[src/rtl/param_updown_counter.sv]
// -----------------------------------------------------------------------------
// param_updown_counter
//   Up/down counter of DIGITS 4-bit digits (W = 4*DIGITS bits). It counts in
//   plain binary or per-digit BCD, over the range 0..limit. In wrap mode it
//   rolls over at either end of the range; in saturate mode it holds there.
//   count[4k+3:4k] drives display digit k.
//
// Ports
//   clock     in   rising-edge clock
//   resetN    in   asynchronous active-low reset (clears count, tc, ovf)
//   clr       in   synchronous clear (highest priority)
//   en        in   count enable
//   up        in   1 = increment, 0 = decrement (used only when en=1)
//   load      in   synchronous load of min(load_val, limit)
//   load_val  in   W-bit value to load
//   limit     in   W-bit terminal value
//   count     out  registered count
//   tc        out  one-cycle pulse after an edge that hit a boundary
//   ovf       out  sticky boundary flag, cleared only by clr or reset
// -----------------------------------------------------------------------------
module param_updown_counter #(
  parameter int DIGITS   = 4,
  parameter int BCD      = 0,
  parameter int SATURATE = 0
) (
  input  logic                  clock,
  input  logic                  resetN,
  input  logic                  clr,
  input  logic                  en,
  input  logic                  up,
  input  logic                  load,
  input  logic [4*DIGITS-1:0]   load_val,
  input  logic [4*DIGITS-1:0]   limit,
  output logic [4*DIGITS-1:0]   count,
  output logic                  tc,
  output logic                  ovf
);

  localparam int W = 4 * DIGITS;

  // In BCD mode any digit above 9 is treated as 9; binary values pass through.
  function automatic logic [W-1:0] clamp_digits(input logic [W-1:0] v);
    logic [W-1:0] r;
    r = v;
    if (BCD != 0) begin
      for (int k = 0; k < DIGITS; k++) begin
        if (v[4*k +: 4] > 4'd9) r[4*k +: 4] = 4'd9;
      end
    end
    return r;
  endfunction

  // Increment: binary add, or ripple a decimal carry from the low digit up.
  function automatic logic [W-1:0] step_inc(input logic [W-1:0] v);
    logic [W-1:0] r;
    logic         carry;
    r     = v;
    carry = 1'b1;
    if (BCD == 0) begin
      r = v + W'(1);
    end else begin
      for (int k = 0; k < DIGITS; k++) begin
        if (carry) begin
          if (r[4*k +: 4] == 4'd9) begin
            r[4*k +: 4] = 4'd0;
          end else begin
            r[4*k +: 4] = r[4*k +: 4] + 4'd1;
            carry       = 1'b0;
          end
        end
      end
    end
    return r;
  endfunction

  // Decrement: binary subtract, or ripple a decimal borrow from the low digit up.
  function automatic logic [W-1:0] step_dec(input logic [W-1:0] v);
    logic [W-1:0] r;
    logic         borrow;
    r      = v;
    borrow = 1'b1;
    if (BCD == 0) begin
      r = v - W'(1);
    end else begin
      for (int k = 0; k < DIGITS; k++) begin
        if (borrow) begin
          if (r[4*k +: 4] == 4'd0) begin
            r[4*k +: 4] = 4'd9;
          end else begin
            r[4*k +: 4] = r[4*k +: 4] - 4'd1;
            borrow      = 1'b0;
          end
        end
      end
    end
    return r;
  endfunction

  logic [W-1:0] count_q, count_d;
  logic         tc_q, tc_d;
  logic         ovf_q, ovf_d;
  logic [W-1:0] lim_c;
  logic [W-1:0] load_c;

  assign lim_c  = clamp_digits(limit);
  assign load_c = clamp_digits(load_val);

  // count never holds a digit above 9 in BCD mode, so a plain unsigned
  // compare of the full word is the same as a decimal compare.
  always_comb begin
    count_d = count_q;
    tc_d    = 1'b0;
    ovf_d   = ovf_q;
    if (clr) begin
      count_d = '0;
      ovf_d   = 1'b0;
    end else if (load) begin
      count_d = (load_c > lim_c) ? lim_c : load_c;
    end else if (en) begin
      if (up) begin
        if (count_q >= lim_c) begin
          tc_d    = 1'b1;
          ovf_d   = 1'b1;
          count_d = (SATURATE != 0) ? lim_c : '0;
        end else begin
          count_d = step_inc(count_q);
        end
      end else begin
        if (count_q == '0) begin
          tc_d    = 1'b1;
          ovf_d   = 1'b1;
          count_d = (SATURATE != 0) ? '0 : lim_c;
        end else if (count_q > lim_c) begin
          // limit was lowered under the count: snap down, not a boundary
          count_d = lim_c;
        end else begin
          count_d = step_dec(count_q);
        end
      end
    end
  end

  always_ff @(posedge clock or negedge resetN) begin
    if (!resetN) begin
      count_q <= '0;
      tc_q    <= 1'b0;
      ovf_q   <= 1'b0;
    end else begin
      count_q <= count_d;
      tc_q    <= tc_d;
      ovf_q   <= ovf_d;
    end
  end

  assign count = count_q;
  assign tc    = tc_q;
  assign ovf   = ovf_q;

endmodule

[config.mk]
export PLATFORM = asap7
export DESIGN_NAME = param_updown_counter
export DESIGN_NICKNAME = d
export VERILOG_FILES = /design/src/rtl/param_updown_counter.sv
export SDC_FILE = /design/constraint.sdc
export NUM_CORES = 1
export LEC_CHECK = 0
export ABC_CLOCK_PERIOD_IN_PS = 1150
export BUFFER_PORTS_ARGS = -buffer_cell BUFx2_ASAP7_75t_R
export CORE_MARGIN = 1
export CORE_UTILIZATION = 35
export CORNER = WC
export DETAILED_ROUTE_END_ITERATION = 12
export SLEW_MARGIN = 5
export SYNTH_ARGS = -nofsm -noshare
export SYNTH_HDL_FRONTEND = slang
export SYNTH_SLANG_ARGS = --single-unit
[constraint.sdc]
# times in ps, capacitances in fF
create_clock -name clock -period 1150 [get_ports clock]
set_input_delay 115 -clock clock [delete_from_list [all_inputs] [get_ports clock]]
set_output_delay 115 -clock clock [all_outputs]
set_load 2 [all_outputs]
-- Word-level counts from Yosys, hierarchy flattened
Index checks and enable logic that the tools add are counted.
- input bits: 38
- output and inout port bits: 18
- bits in registers: 18
- $add $sub $neg: 2
- equality and inequality tests: 2
- magnitude comparators: 3
- reduce and logical (&&, ||, !) cells: 5
- mux-type cells: 20
- operator list (operator ; number):
    16-bit 2-to-1 mux ; 8
    16-bit > comparator ; 2
    16-bit by 1-bit adder with 16-bit output, second input constant ; 1
    16-bit >= comparator ; 1
    16-bit zero test ; 1
    16-bit by 1-bit subtractor with 16-bit output, second input constant ; 1
    1-bit 2-to-1 mux ; 12
    3-bit nonzero test ; 2
    4-bit AND reduction ; 1
    3-bit by 2-bit != test with 1-bit output, second input constant ; 1
    2-bit != test, second input constant ; 1
    2-bit nonzero test ; 1

-- Depth between registers and ports, before layout
Gate-level depths: netlist of run 1.
- depth in word-level cells: 7
- mapped depth: 12
- depth with buffers taken out: 8

-- Worst setup path after synthesis of run 1
Ideal clock, no wire load.
- path type: in2reg
- from: in limit[7]
- to: reg count_q[3] (netlist: count[3])
- path buffers: 3
- slack: 524.0 ps
- arrival: 614.8 ps
- setup time: 11.2 ps
- data required time: 1138.8 ps
- stages on the path: 11
- cell sequence: BUFx2 -> XNOR2x2 -> OR5x1 -> AO21x1 -> AO21x1 -> AND3x1 -> BUFx2 -> AO21x1 -> OR3x1 -> AO32x1 -> BUFx2
- longest elaborated chain between the ends: 7
- RTL lines (item ; RTL line ; source):
    start, declared ; 33 ; input logic [4*DIGITS-1:0] limit,
    16-bit > comparator ; 133 ; end else if (count_q > lim_c) begin
    16-bit 2-to-1 mux ; 133 ;
    16-bit 2-to-1 mux ; 129 ; if (count_q == '0) begin
    16-bit 2-to-1 mux ; 120 ; if (up) begin
    16-bit 2-to-1 mux ; 119 ; end else if (en) begin
    16-bit 2-to-1 mux * ; 117 ; end else if (load) begin
    16-bit 2-to-1 mux * ; 114 ; if (clr) begin
    end signal, assigned ; 149 ; count_q <= count_d;
    end, declared ; 99 ; logic [W-1:0] count_q, count_d;
Mark *: on every way between the ends. The rest lies on a longest branch, timed or not. The select of a mux whose other input is x is not followed.
A chain may end at the register's enable or synchronous reset.

-- Worst setup path in the final report of run 1
- from: reg count_q[6] (netlist: count[6])
- to: reg count_q[8] (netlist: count[8])
- longest elaborated chain between the ends: 7
- RTL lines (item ; RTL line):
    16-bit by 1-bit subtractor with 16-bit output / 16-bit > comparator (equally long branches) ; 83, 133
    16-bit 2-to-1 mux ; 133
    16-bit 2-to-1 mux ; 129
    16-bit 2-to-1 mux * ; 120
    16-bit 2-to-1 mux * ; 119
    16-bit 2-to-1 mux * ; 117
    16-bit 2-to-1 mux * ; 114
Marks and branches as above.

==> flow_metrics.py, run 1 <==
metrics = {
    "run_status": {
        "status": "finished clean",
    },
    "worst_setup_path": {
        "reg2reg_to": "count[8]",
        "cp-start-kind": "flip-flop",
        "critPathBufInv": 0,
        "worstPathRequired_ps": 1225,
        "reg2reg_from": "count[6]",
        "slowest_delay_ps": 152,
        "worst_path_max_delay_cell": "DFFASRHQNx1",
        "criticalPathCategory": "flip-flop to flip-flop",
        "startpoint": "count[6]",
        "r2r_slack_ps": 444,
        "crit_chain": "XNOR2x2 -> OR5x1 -> AO21x1 -> AO211x2 -> AND3x1 -> OA211x2 -> OR4x1 -> AO32x1",
        "critPathTopFamily": "compound AO/OA/AOI/OAI gates",
        "crit_path_end_kind": "flip-flop",
        "path_depth": 8,
        "reg2reg_depth": 8,
        "worstPathArrival_ps": 781,
        "setup.worst_path.end": "count[8]",
        "cp_max_fo": 14,
    },
    "logic_synthesis": {
        "ys_ff_latch": 18,
        "synth.avg_cell_area_um2": 0.113,
        "ys.flop_type": "DFFASRHQNx1",
        "ys_seq_area_frac": 0.155,
        "ys_types": 36,
        "syn_inst": 387,
        "ys_warn_count": 1,
        "async_reset_ff_frac": 1.00,
        "syn_area_um2": 43.9,
    },
    "placed_design": {
        "placed_cells": 497,
        "post-place-ws_ps": 432,
        "globalplace.congestion": 0.590,
        "placed_area_um2": 47.7,
        "dp_hpwl_um": 904,
        "port-buffer-count": 55,
    },
    "power": {
        "comb_power_share": 0.612,
        "vdd.ir_drop.worst_mv": 0.651,
        "p_leak_uw": 0.475,
        "pwr-share-seq": 0.224,
        "power_density_mw_per_mm2": 1400,
        "p_int_uw": 38.9,
        "power_frac_clock": 0.164,
        "p_switching_uw": 28.4,
        "switching_share": 0.419,
    },
    "sta": {
        "maxSlewHeadroom": 0.355,
        "whs_ps": 52.6,
        "setup_viol": 0,
        "min_period_ps": 706,
        "fin_crit_sh": 0.614,
        "fin_ws_ps": 444,
        "maxSlewViolCount": 0,
        "skew_ps": 5.44,
        "setup_tns_ps": 0,
        "worst_pin_slew_ps": 206,
        "grt_setup_unrepaired": "no",
        "fmax_mhz": 1420,
        "hold_violations": 0,
    },
    "cells_and_area": {
        "fin_cells": 501,
        "finalNetCount": 458,
        "diodes": 0,
        "filler_cell_count": 662,
        "fin_area_um2": 48.2,
        "syn2layout_area_growth_pct": 9.83,
        "drive_gt1_frac": 0.377,
    },
    "clocking": {
        "cts_setup_buffers": 0,
        "tritoncts.num_buffers": 3,
        "cts_sinks": 18,
        "cts_root_buffer": "BUFx4",
        "clock_path_buffers": 2,
        "path_clk_slew_ps": 37,
        "h-tree-depth": 1,
        "cts_resized": 0,
        "cts_tree": "built",
        "cts_hold_buf": 0,
        "clk_latency_ps": 76,
    },
    "die": {
        "die_area_um2": 174,
        "io_pins": 56,
        "core_area_um2": 123,
        "initial_core_util": 0.357,
        "die_w_um": 13.2,
        "fp.dieH_um": 13.2,
        "placementRows": 41,
    },
    "global_route": {
        "track_usage": 0.0799,
        "grt_max_degree": 20,
        "grt-ovfl-total": 0,
        "first_global_vias": 3482,
        "grt_pass1_wl_mm": 1.82,
    },
    "routing": {
        "ant_nets": 0,
        "post-route-drc-count": 0,
        "drt_iter0_drc": 93,
        "routed_via_density": 7.56,
        "vias": 3787,
        "drt_wl_total_mm": 1.15,
        "post_drt_wl_per_cell_um": 2.29,
        "dr.pass1.iters": 4,
    },
    "job": {
        "maxCapViolCount": 0,
    },
    "min_path": {
        "worstHoldPathType": "input port to async pin",
    },
}
==> placed cells by master, fill, tap and decap left out, types with 13 or more instances in the layout <==
cell          n
OA211x2      17
XNOR2x2      32
AO21x1       35
AND3x1       30
INVx1        45
DFFASRHQNx1  18
BUFx2        55
NOR2x1       13
AND2x2       15
NAND2x1      16
TIEHIx1      18
==> state kept, by name (all words and copies together), names as in the netlist <==
| signal | cells |
|---|---|
| tc | 1 |
| count | 16 |
| ovf | 1 |
==> worst min-delay path by stage <==
stage               startpoint   endpoint  cells past startpoint
floorplan               resetN   count[0]                      0
global placement           ovf        ovf                      2
detailed placement         ovf        ovf                      2
CTS                     resetN   count[8]                      1
global route            resetN  count[14]                      1
finish                  resetN   count[7]                      1
==> logic make-up after synthesis <==
kind of cell	after synthesis	synth area share
AOI/OAI and AO/OA	120	0.332
buffers and inverters	89	0.120
adders and majority gates	6	0.0179
and+or+nand+nor	118	0.246
DFF	18	0.155
xor gates and xnor gates	35	0.128
other	1	0.000996
==> metal layers <==
metal	global-route usage	routed length [um]
M2	0.195	453
M3	0.157	541
M4	0.0169	112
M5	0.0209	38
M6	0	0
M7	0	0
==> cells in the mapped netlist, types with 3 or more instances <==
library cell | count | area share
OAI22x1 | 3 | 0.010
BUFx2 | 41 | 0.068
INVx1 | 45 | 0.045
OR5x1 | 5 | 0.013
NOR2x1 | 13 | 0.026
OR3x1 | 9 | 0.018
XNOR2x2 | 32 | 0.12
MAJx2 | 6 | 0.018
AOI21x1 | 9 | 0.024
AO221x1 | 12 | 0.040
AO32x1 | 6 | 0.016
AND2x2 | 15 | 0.030
AO21x1 | 35 | 0.070
AO211x2 | 4 | 0.021
OA211x2 | 17 | 0.045
OR2x2 | 11 | 0.022
NAND2x1 | 16 | 0.032
OR4x1 | 11 | 0.026
DFFASRHQNx1 | 18 | 0.16
AND3x1 | 30 | 0.060
OA22x2 | 3 | 0.010
AO22x1 | 5 | 0.015
AND4x1 | 5 | 0.012
AOI22x1 | 3 | 0.010
AND5x1 | 3 | 0.0080
OAI21x1 | 12 | 0.032
OA21x2 | 4 | 0.0093
==> power by group through the flow <==
stage / Clock (uW) / Combinational, uW / Sequential [uW]
after floorplan: 0 / 38.1 / 12.7
after global placement: 0 / 41.1 / 15.3
after detailed placement: 0 / 41.3 / 15.3
after CTS: 11.1 / 41.4 / 15.1
after global routing: 11.6 / 43.4 / 15.4
final: 11.1 / 41.4 / 15.2
==> through the flow <==
stage                     utilization  power (uW)
after floorplan                     -        50.7
after global placement          0.388        56.4
after detailed placement        0.388        56.7
after CTS                       0.392        67.5
after global routing            0.392        70.4
final                           0.392        67.7
==> final cells by class <==
class / count / area, um2 / share of cell area
repair buffers: 55 / 4.01 / 0.0831
well taps: 82 / 2.39 / 0.0496
inverters: 45 / 1.97 / 0.0408
multi-input cells: 279 / 31.8 / 0.659
clock buffers: 4 / 0.481 / 0.00998
tie cells: 18 / 0.787 / 0.0163
flip-flops and latches: 18 / 6.82 / 0.141
Note: power is estimated with default switching activity, not from simulation.
==> run 2, diff against run 1 <==
- ABC_AREA: not set -> 1
- ABC_CLOCK_PERIOD_IN_PS: 1150 -> 600
- clock period: 1150 -> 600 ps (I/O delays scaled with it)
==> run 2 against run 1 <==
Against the previous run: design area is 19% higher; first-iteration DRC count is 18% lower; final cell count is 21% higher; flip-flop and latch count stayed put; core utilization is 1.0 points higher; power is 140% higher; highest routed layer unchanged.
==> flow_metrics.py, run 2 <==
metrics = {
    "run_status": {
        "status": "finished clean",
    },
    "sta": {
        "min_period_ps": 576,
        "grt_setup_unrepaired": "no",
        "setup_viol": 0,
        "setup_tns_ps": 0,
        "fin_crit_sh": 0.960,
        "worst_pin_slew_ps": 241,
        "skew_ps": 4.36,
        "maxSlewViolCount": 0,
        "whs_ps": 18.1,
        "hold_violations": 0,
        "maxSlewHeadroom": 0.246,
        "fmax_mhz": 1740,
    },
    "logic_synthesis": {
        "synth_most_common_cell": "INVx1",
        "ys_ff_latch": 18,
        "async_reset_ff_frac": 1.00,
        "synth.avg_cell_area_um2": 0.116,
        "synth_top_cells_by_count": "48 x INVx1, 46 x NOR2x1, 46 x OAI21x1, 38 x NAND2x1, 36 x AO21x1",
        "syn_inst": 442,
        "yosysTopAreaCell": "DFFASRHQNx1",
        "ys.flop_type": "DFFASRHQNx1",
        "ys_seq_area_frac": 0.133,
        "synthTopCellsByArea": "DFFASRHQNx1 13%, OAI21x1 10%, NOR2x1 7.8%, XOR2x2 7.8%, AOI21x1 7.1%",
        "syn_area_um2": 51.3,
        "ys_warn_count": 1,
        "yosysTopAreaCellShare": 0.133,
        "ys_types": 34,
    },
    "global_route": {
        "first_global_vias": 3619,
        "grt_max_degree": 19,
        "grt-ovfl-total": 0,
        "track_usage": 0.0748,
        "grt_pass1_wl_mm": 1.85,
    },
    "die": {
        "fp.dieH_um": 14.1,
        "die_area_um2": 199,
        "core_area_um2": 143,
        "die_w_um": 14.1,
        "initial_core_util": 0.358,
        "io_pins": 56,
        "placementRows": 44,
    },
    "worst_setup_path": {
        "criticalPathCategory": "flip-flop to flip-flop",
        "crit_path_end_kind": "flip-flop",
        "worstPathRequired_ps": 653,
        "startpoint": "count[3]",
        "cp-start-kind": "flip-flop",
        "reg2reg_from": "count[3]",
        "worstPathArrival_ps": 629,
        "cp_max_fo": 5,
    },
    "power": {
        "p_total_uw": 161,
        "power_density_mw_per_mm2": 2800,
        "p_leak_uw": 0.592,
        "vdd.ir_drop.worst_mv": 0.569,
    },
    "routing": {
        "highest_layer": "M5",
        "drt_iter0_drc": 76,
        "routed_via_density": 6.46,
        "wl_m3_um": 547,
        "vias": 3902,
        "post-route-drc-count": 0,
        "dr.pass1.iters": 2,
        "wl_m4_um": 100,
        "drt_wl_total_mm": 1.19,
        "ant_nets": 0,
        "wl_m2_um": 516,
        "post_drt_wl_per_cell_um": 1.96,
    },
    "clocking": {
        "cts_sinks": 18,
        "tritoncts.num_buffers": 3,
        "cts_resized": 0,
        "cts_tree": "built",
        "cts_root_buffer": "BUFx4",
        "h-tree-depth": 1,
        "path_clk_slew_ps": 38,
        "clock_path_buffers": 2,
        "clk_latency_ps": 78,
        "cts_setup_buffers": 0,
        "cts_hold_buf": 1,
    },
    "cells_and_area": {
        "syn2layout_area_growth_pct": 12.1,
        "largest_reg_flops": 16,
        "diodes": 0,
        "final_util": 0.402,
        "finalNetCount": 555,
        "final_cell_mix": "78 x BUFx2, 48 x INVx1, 46 x NOR2x1, 46 x OAI21x1, 38 x NAND2x1",
        "drive_gt1_frac": 0.378,
        "final_common_cell": "BUFx2",
    },
    "min_path": {
        "worstHoldPathType": "input port to async pin",
    },
    "placed_design": {
        "dp_hpwl_um": 973,
        "port-buffer-count": 55,
        "globalplace.congestion": 0.555,
    },
    "job": {
        "maxCapViolCount": 0,
    },
}
[run 2: changes by cell type after synthesis, moves of 11 or more]
cell and change:
OA211x2 -17, NOR2x1 +33, NAND2x1 +22, AND3x1 -21, AOI21x1 +22, NAND3x1 +12, XOR2x2 +23, BUFx2 -31
OR4x1 -11, AO221x1 -12, OAI21x1 +34, XNOR2x2 -26
[run 2: cell type report]
cell class | count | area [um2]
tie | 18 | 0.787
inverter | 59 | 2.81
multi-input combinational | 336 | 38.0
tap | 88 | 2.57
timing repair buffer | 81 | 6.01
sequential | 18 | 6.82
fill | 772 | 85.6
clock buffer | 4 | 0.481
[run 2: path summary, 6_finish.rpt]
check,end,slack (ps),cells past startpoint
setup / recovery,count[15],24,11
hold / removal,count[13],18,2
setup reg to reg,count[15],24,11
hold reg to reg,ovf,107,2
max in group asynchronous,count[6],547,2
min in group clock,ovf,19,3
[run 2: stage by stage]
step                setup WS, ps  area (um2)  cells
floorplan                   56.2        52.0    459
global placement            28.8        56.9    599
detailed placement          22.7        56.9    599
CTS                         23.9        57.5    604
global route                2.99        57.5    604
finish                      23.8        57.5    604
[run 2: critical path, stage by stage (launching register included)]
cell and delay [ps]:
DFFASRHQNx1 133, BUFx2 62, OR3x1 50, NOR2x1 37
AND4x1 74, NAND2x1 31, NOR2x1 40, NAND3x1 29
AO21x1 42, OAI21x1 15, OAI21x1 19, NAND2x1 20
[run 2: where the power goes]
group / total, uW / switching (uW) / internal [uW]
Sequential: 26.7 / 4.08 / 22.6
Clock: 22.4 / 11.0 / 11.5
Combinational: 112 / 62.2 / 49.2
[run 2: cells by family (layout without fill, tap and decap cells)]
| group | Yosys count | count (layout) | share of synthesized area |
|---|---|---|---|
| xor gates and xnor gates | 36 | 36 | 0.114 |
| adders and majority gates | 13 | 13 | 0.0333 |
| AOI/OAI and AO/OA | 127 | 127 | 0.268 |
| buffers and inverters | 87 | 144 | 0.125 |
| DFF | 18 | 18 | 0.133 |
| and+or+nand+nor | 160 | 160 | 0.326 |
| other | 1 | 18 | 0.000853 |
[run 2: metal layers]
layer,vias up,global-route usage
M7,-,0
M6,0,0
M5,0,0.0133
M4,24,0.0206
M3,184,0.143
M2,2157,0.186
M1,1537,-
==> run 3, diff against run 2 <==
- CTS_BUF_LIST: not set -> BUFx2_ASAP7_75t_R
==> run 3 against run 2 <==
Against the previous run: global-route usage barely moved; clock power shrank 31%; sequential share of layout area about the same; via count grew 1.4%; first-iteration DRC count decreased by 11%; core utilization decreased by 0.092 points; power decreased by 4.2%; design area decreased by 0.23%; wire length increased by 0.51%; sequential power about the same; combinational power barely moved.
==> flow_metrics.py, run 3 (synthesis gave the netlist of run 2 again) <==
metrics = {
    "worst_setup_path": {
        "crit_chain": "BUFx2 -> OR3x1 -> NOR2x1 -> AND4x1 -> NAND2x1 -> NOR2x1 -> NAND3x1 -> AO21x1 -> OAI21x1 -> OAI21x1 -> NAND2x1",
        "slowest_delay_ps": 137,
        "worstPathArrival_ps": 631,
        "cp-start-kind": "flip-flop",
        "worst_path_max_delay_cell": "DFFASRHQNx1",
        "worstPathRequired_ps": 653,
        "crit_path_end_kind": "flip-flop",
        "criticalPathCategory": "flip-flop to flip-flop",
        "cp_max_fo": 5,
    },
    "sta": {
        "worst_pin_slew_ps": 238,
        "fmax_mhz": 1730,
        "setup_tns_ps": 0,
        "fin_crit_sh": 0.964,
        "skew_ps": 7.12,
        "grt_setup_unrepaired": "no",
        "maxSlewViolCount": 0,
        "min_period_ps": 578,
        "hold_violations": 0,
        "setup_viol": 0,
        "maxSlewHeadroom": 0.255,
    },
    "cells_and_area": {
        "final_common_cell": "BUFx2",
        "final_util": 0.401,
        "multi_input_area_um2": 38.0,
        "final-seq-area_um2": 6.82,
        "largest_reg_flops": 16,
        "diodes": 0,
        "syn2layout_area_growth_pct": 11.9,
        "filler_cell_count": 777,
        "finalNetCount": 556,
        "final_cell_mix": "82 x BUFx2, 48 x INVx1, 46 x NOR2x1, 46 x OAI21x1, 38 x NAND2x1",
        "drive_gt1_frac": 0.379,
    },
    "die": {
        "initial_core_util": 0.358,
        "die_area_um2": 199,
        "fp.dieH_um": 14.1,
        "die_w_um": 14.1,
        "placementRows": 44,
        "core_area_um2": 143,
        "io_pins": 56,
    },
    "power": {
        "p_leak_uw": 0.589,
        "power_density_mw_per_mm2": 2690,
        "p_total_uw": 154,
        "vdd.ir_drop.worst_mv": 0.498,
    },
    "clocking": {
        "cts_resized": 0,
        "cts_tree": "built",
        "cts_root_buffer": "BUFx2",
        "clk_latency_ps": 76,
        "cts_sinks": 18,
        "clock_path_buffers": 2,
        "tritoncts.num_buffers": 3,
        "h-tree-depth": 1,
        "path_clk_slew_ps": 62,
    },
    "global_route": {
        "global_route.usage.m3": 0.144,
        "use_m4": 0.0174,
        "use_m2": 0.187,
        "grt-ovfl-total": 0,
        "busiest_layer": "M2",
        "grt_max_degree": 19,
        "grt_pass1_wl_mm": 1.85,
        "first_global_vias": 3631,
        "track_usage": 0.0750,
    },
    "routing": {
        "dr.pass1.iters": 4,
        "ant_nets": 0,
        "drt_iter0_drc": 68,
        "post-route-drc-count": 0,
        "vias": 3957,
        "routed_via_density": 6.54,
        "post_drt_wl_per_cell_um": 1.97,
        "drt_wl_total_mm": 1.19,
    },
    "placed_design": {
        "port-buffer-count": 55,
        "dp_hpwl_um": 973,
        "globalplace.congestion": 0.555,
    },
    "run_status": {
        "status": "finished clean",
    },
    "job": {
        "maxCapViolCount": 0,
    },
    "min_path": {
        "worstHoldPathType": "input port to async pin",
    },
}
-- run 3: cell count changes in the layout (fill, tap and decap cells not counted), sizes merged --
cell	change
INV	+1
-- run 3: area by class of cell --
class | instances | area share
clock inverter | 1 | 0.00102
timing repair buffer | 82 | 0.106
clock buffer | 3 | 0.00381
tap | 88 | 0.0447
inverter | 59 | 0.0491
sequential | 18 | 0.119
multi-input combinational | 336 | 0.663
tie | 18 | 0.0137
-- run 3: stage by stage --
| stage | hold slack [ps] | instances | area (um2) | setup slack (ps) |
|---|---|---|---|---|
| finish | 14.0 | 605 | 57.3 | 21.6 |
| global route | 11.4 | 605 | 57.3 | 0.231 |
| CTS | 12.3 | 604 | 57.3 | 19.7 |
| detailed placement | 91.6 | 599 | 56.9 | 22.7 |
| global placement | 91.2 | 599 | 56.9 | 28.8 |
| floorplan | 31.8 | 459 | 52.0 | 56.2 |
-- run 3: what timing repair did --
action	in CTS	in global routing
hold endpoints to repair	18	0
hold buffers	1	0
setup endpoints to repair	0	1
setup buffers	0	1
-- run 3: report_power, final --
| group | leakage, uW | internal [uW] | switching [uW] |
|---|---|---|---|
| clock | 0.00354 | 4.42 | 11.0 |
| combinational | 0.549 | 49.4 | 62.4 |
| sequential | 0.0367 | 22.5 | 4.04 |
-- run 3: per-layer routing --
layer / wire length, um / vias to the layer above / share of wire
M7: 0 / - / 0
M6: 0 / 0 / 0
M5: 22 / 0 / 0.018
M4: 94 / 25 / 0.079
M3: 553 / 184 / 0.46
M2: 521 / 2209 / 0.44
M1: - / 1539 / -
-- run 3: path summary, 6_finish.rpt --
kind | end | slack [ps] | from | cells after the start
max | count[15] | 22 | count[3] | 11
min | count[14] | 14 | resetN | 2
max reg2reg | count[15] | 22 | count[3] | 11
min reg2reg | ovf | 106 | ovf | 2
max in group asynchronous | count[6] | 548 | resetN | 2
min in group clock | ovf | 15 | clr | 3
-- run 3: worst max-delay path, delay by kind of cell, from the launching register on --
| kind | cells | cell delay, ps |
|---|---|---|
| flip-flops | 1 | 137 |
| buffers and inverters | 1 | 61 |
| AND/OR/NAND/NOR | 7 | 280 |
| AO/OA/AOI/OAI | 3 | 76 |
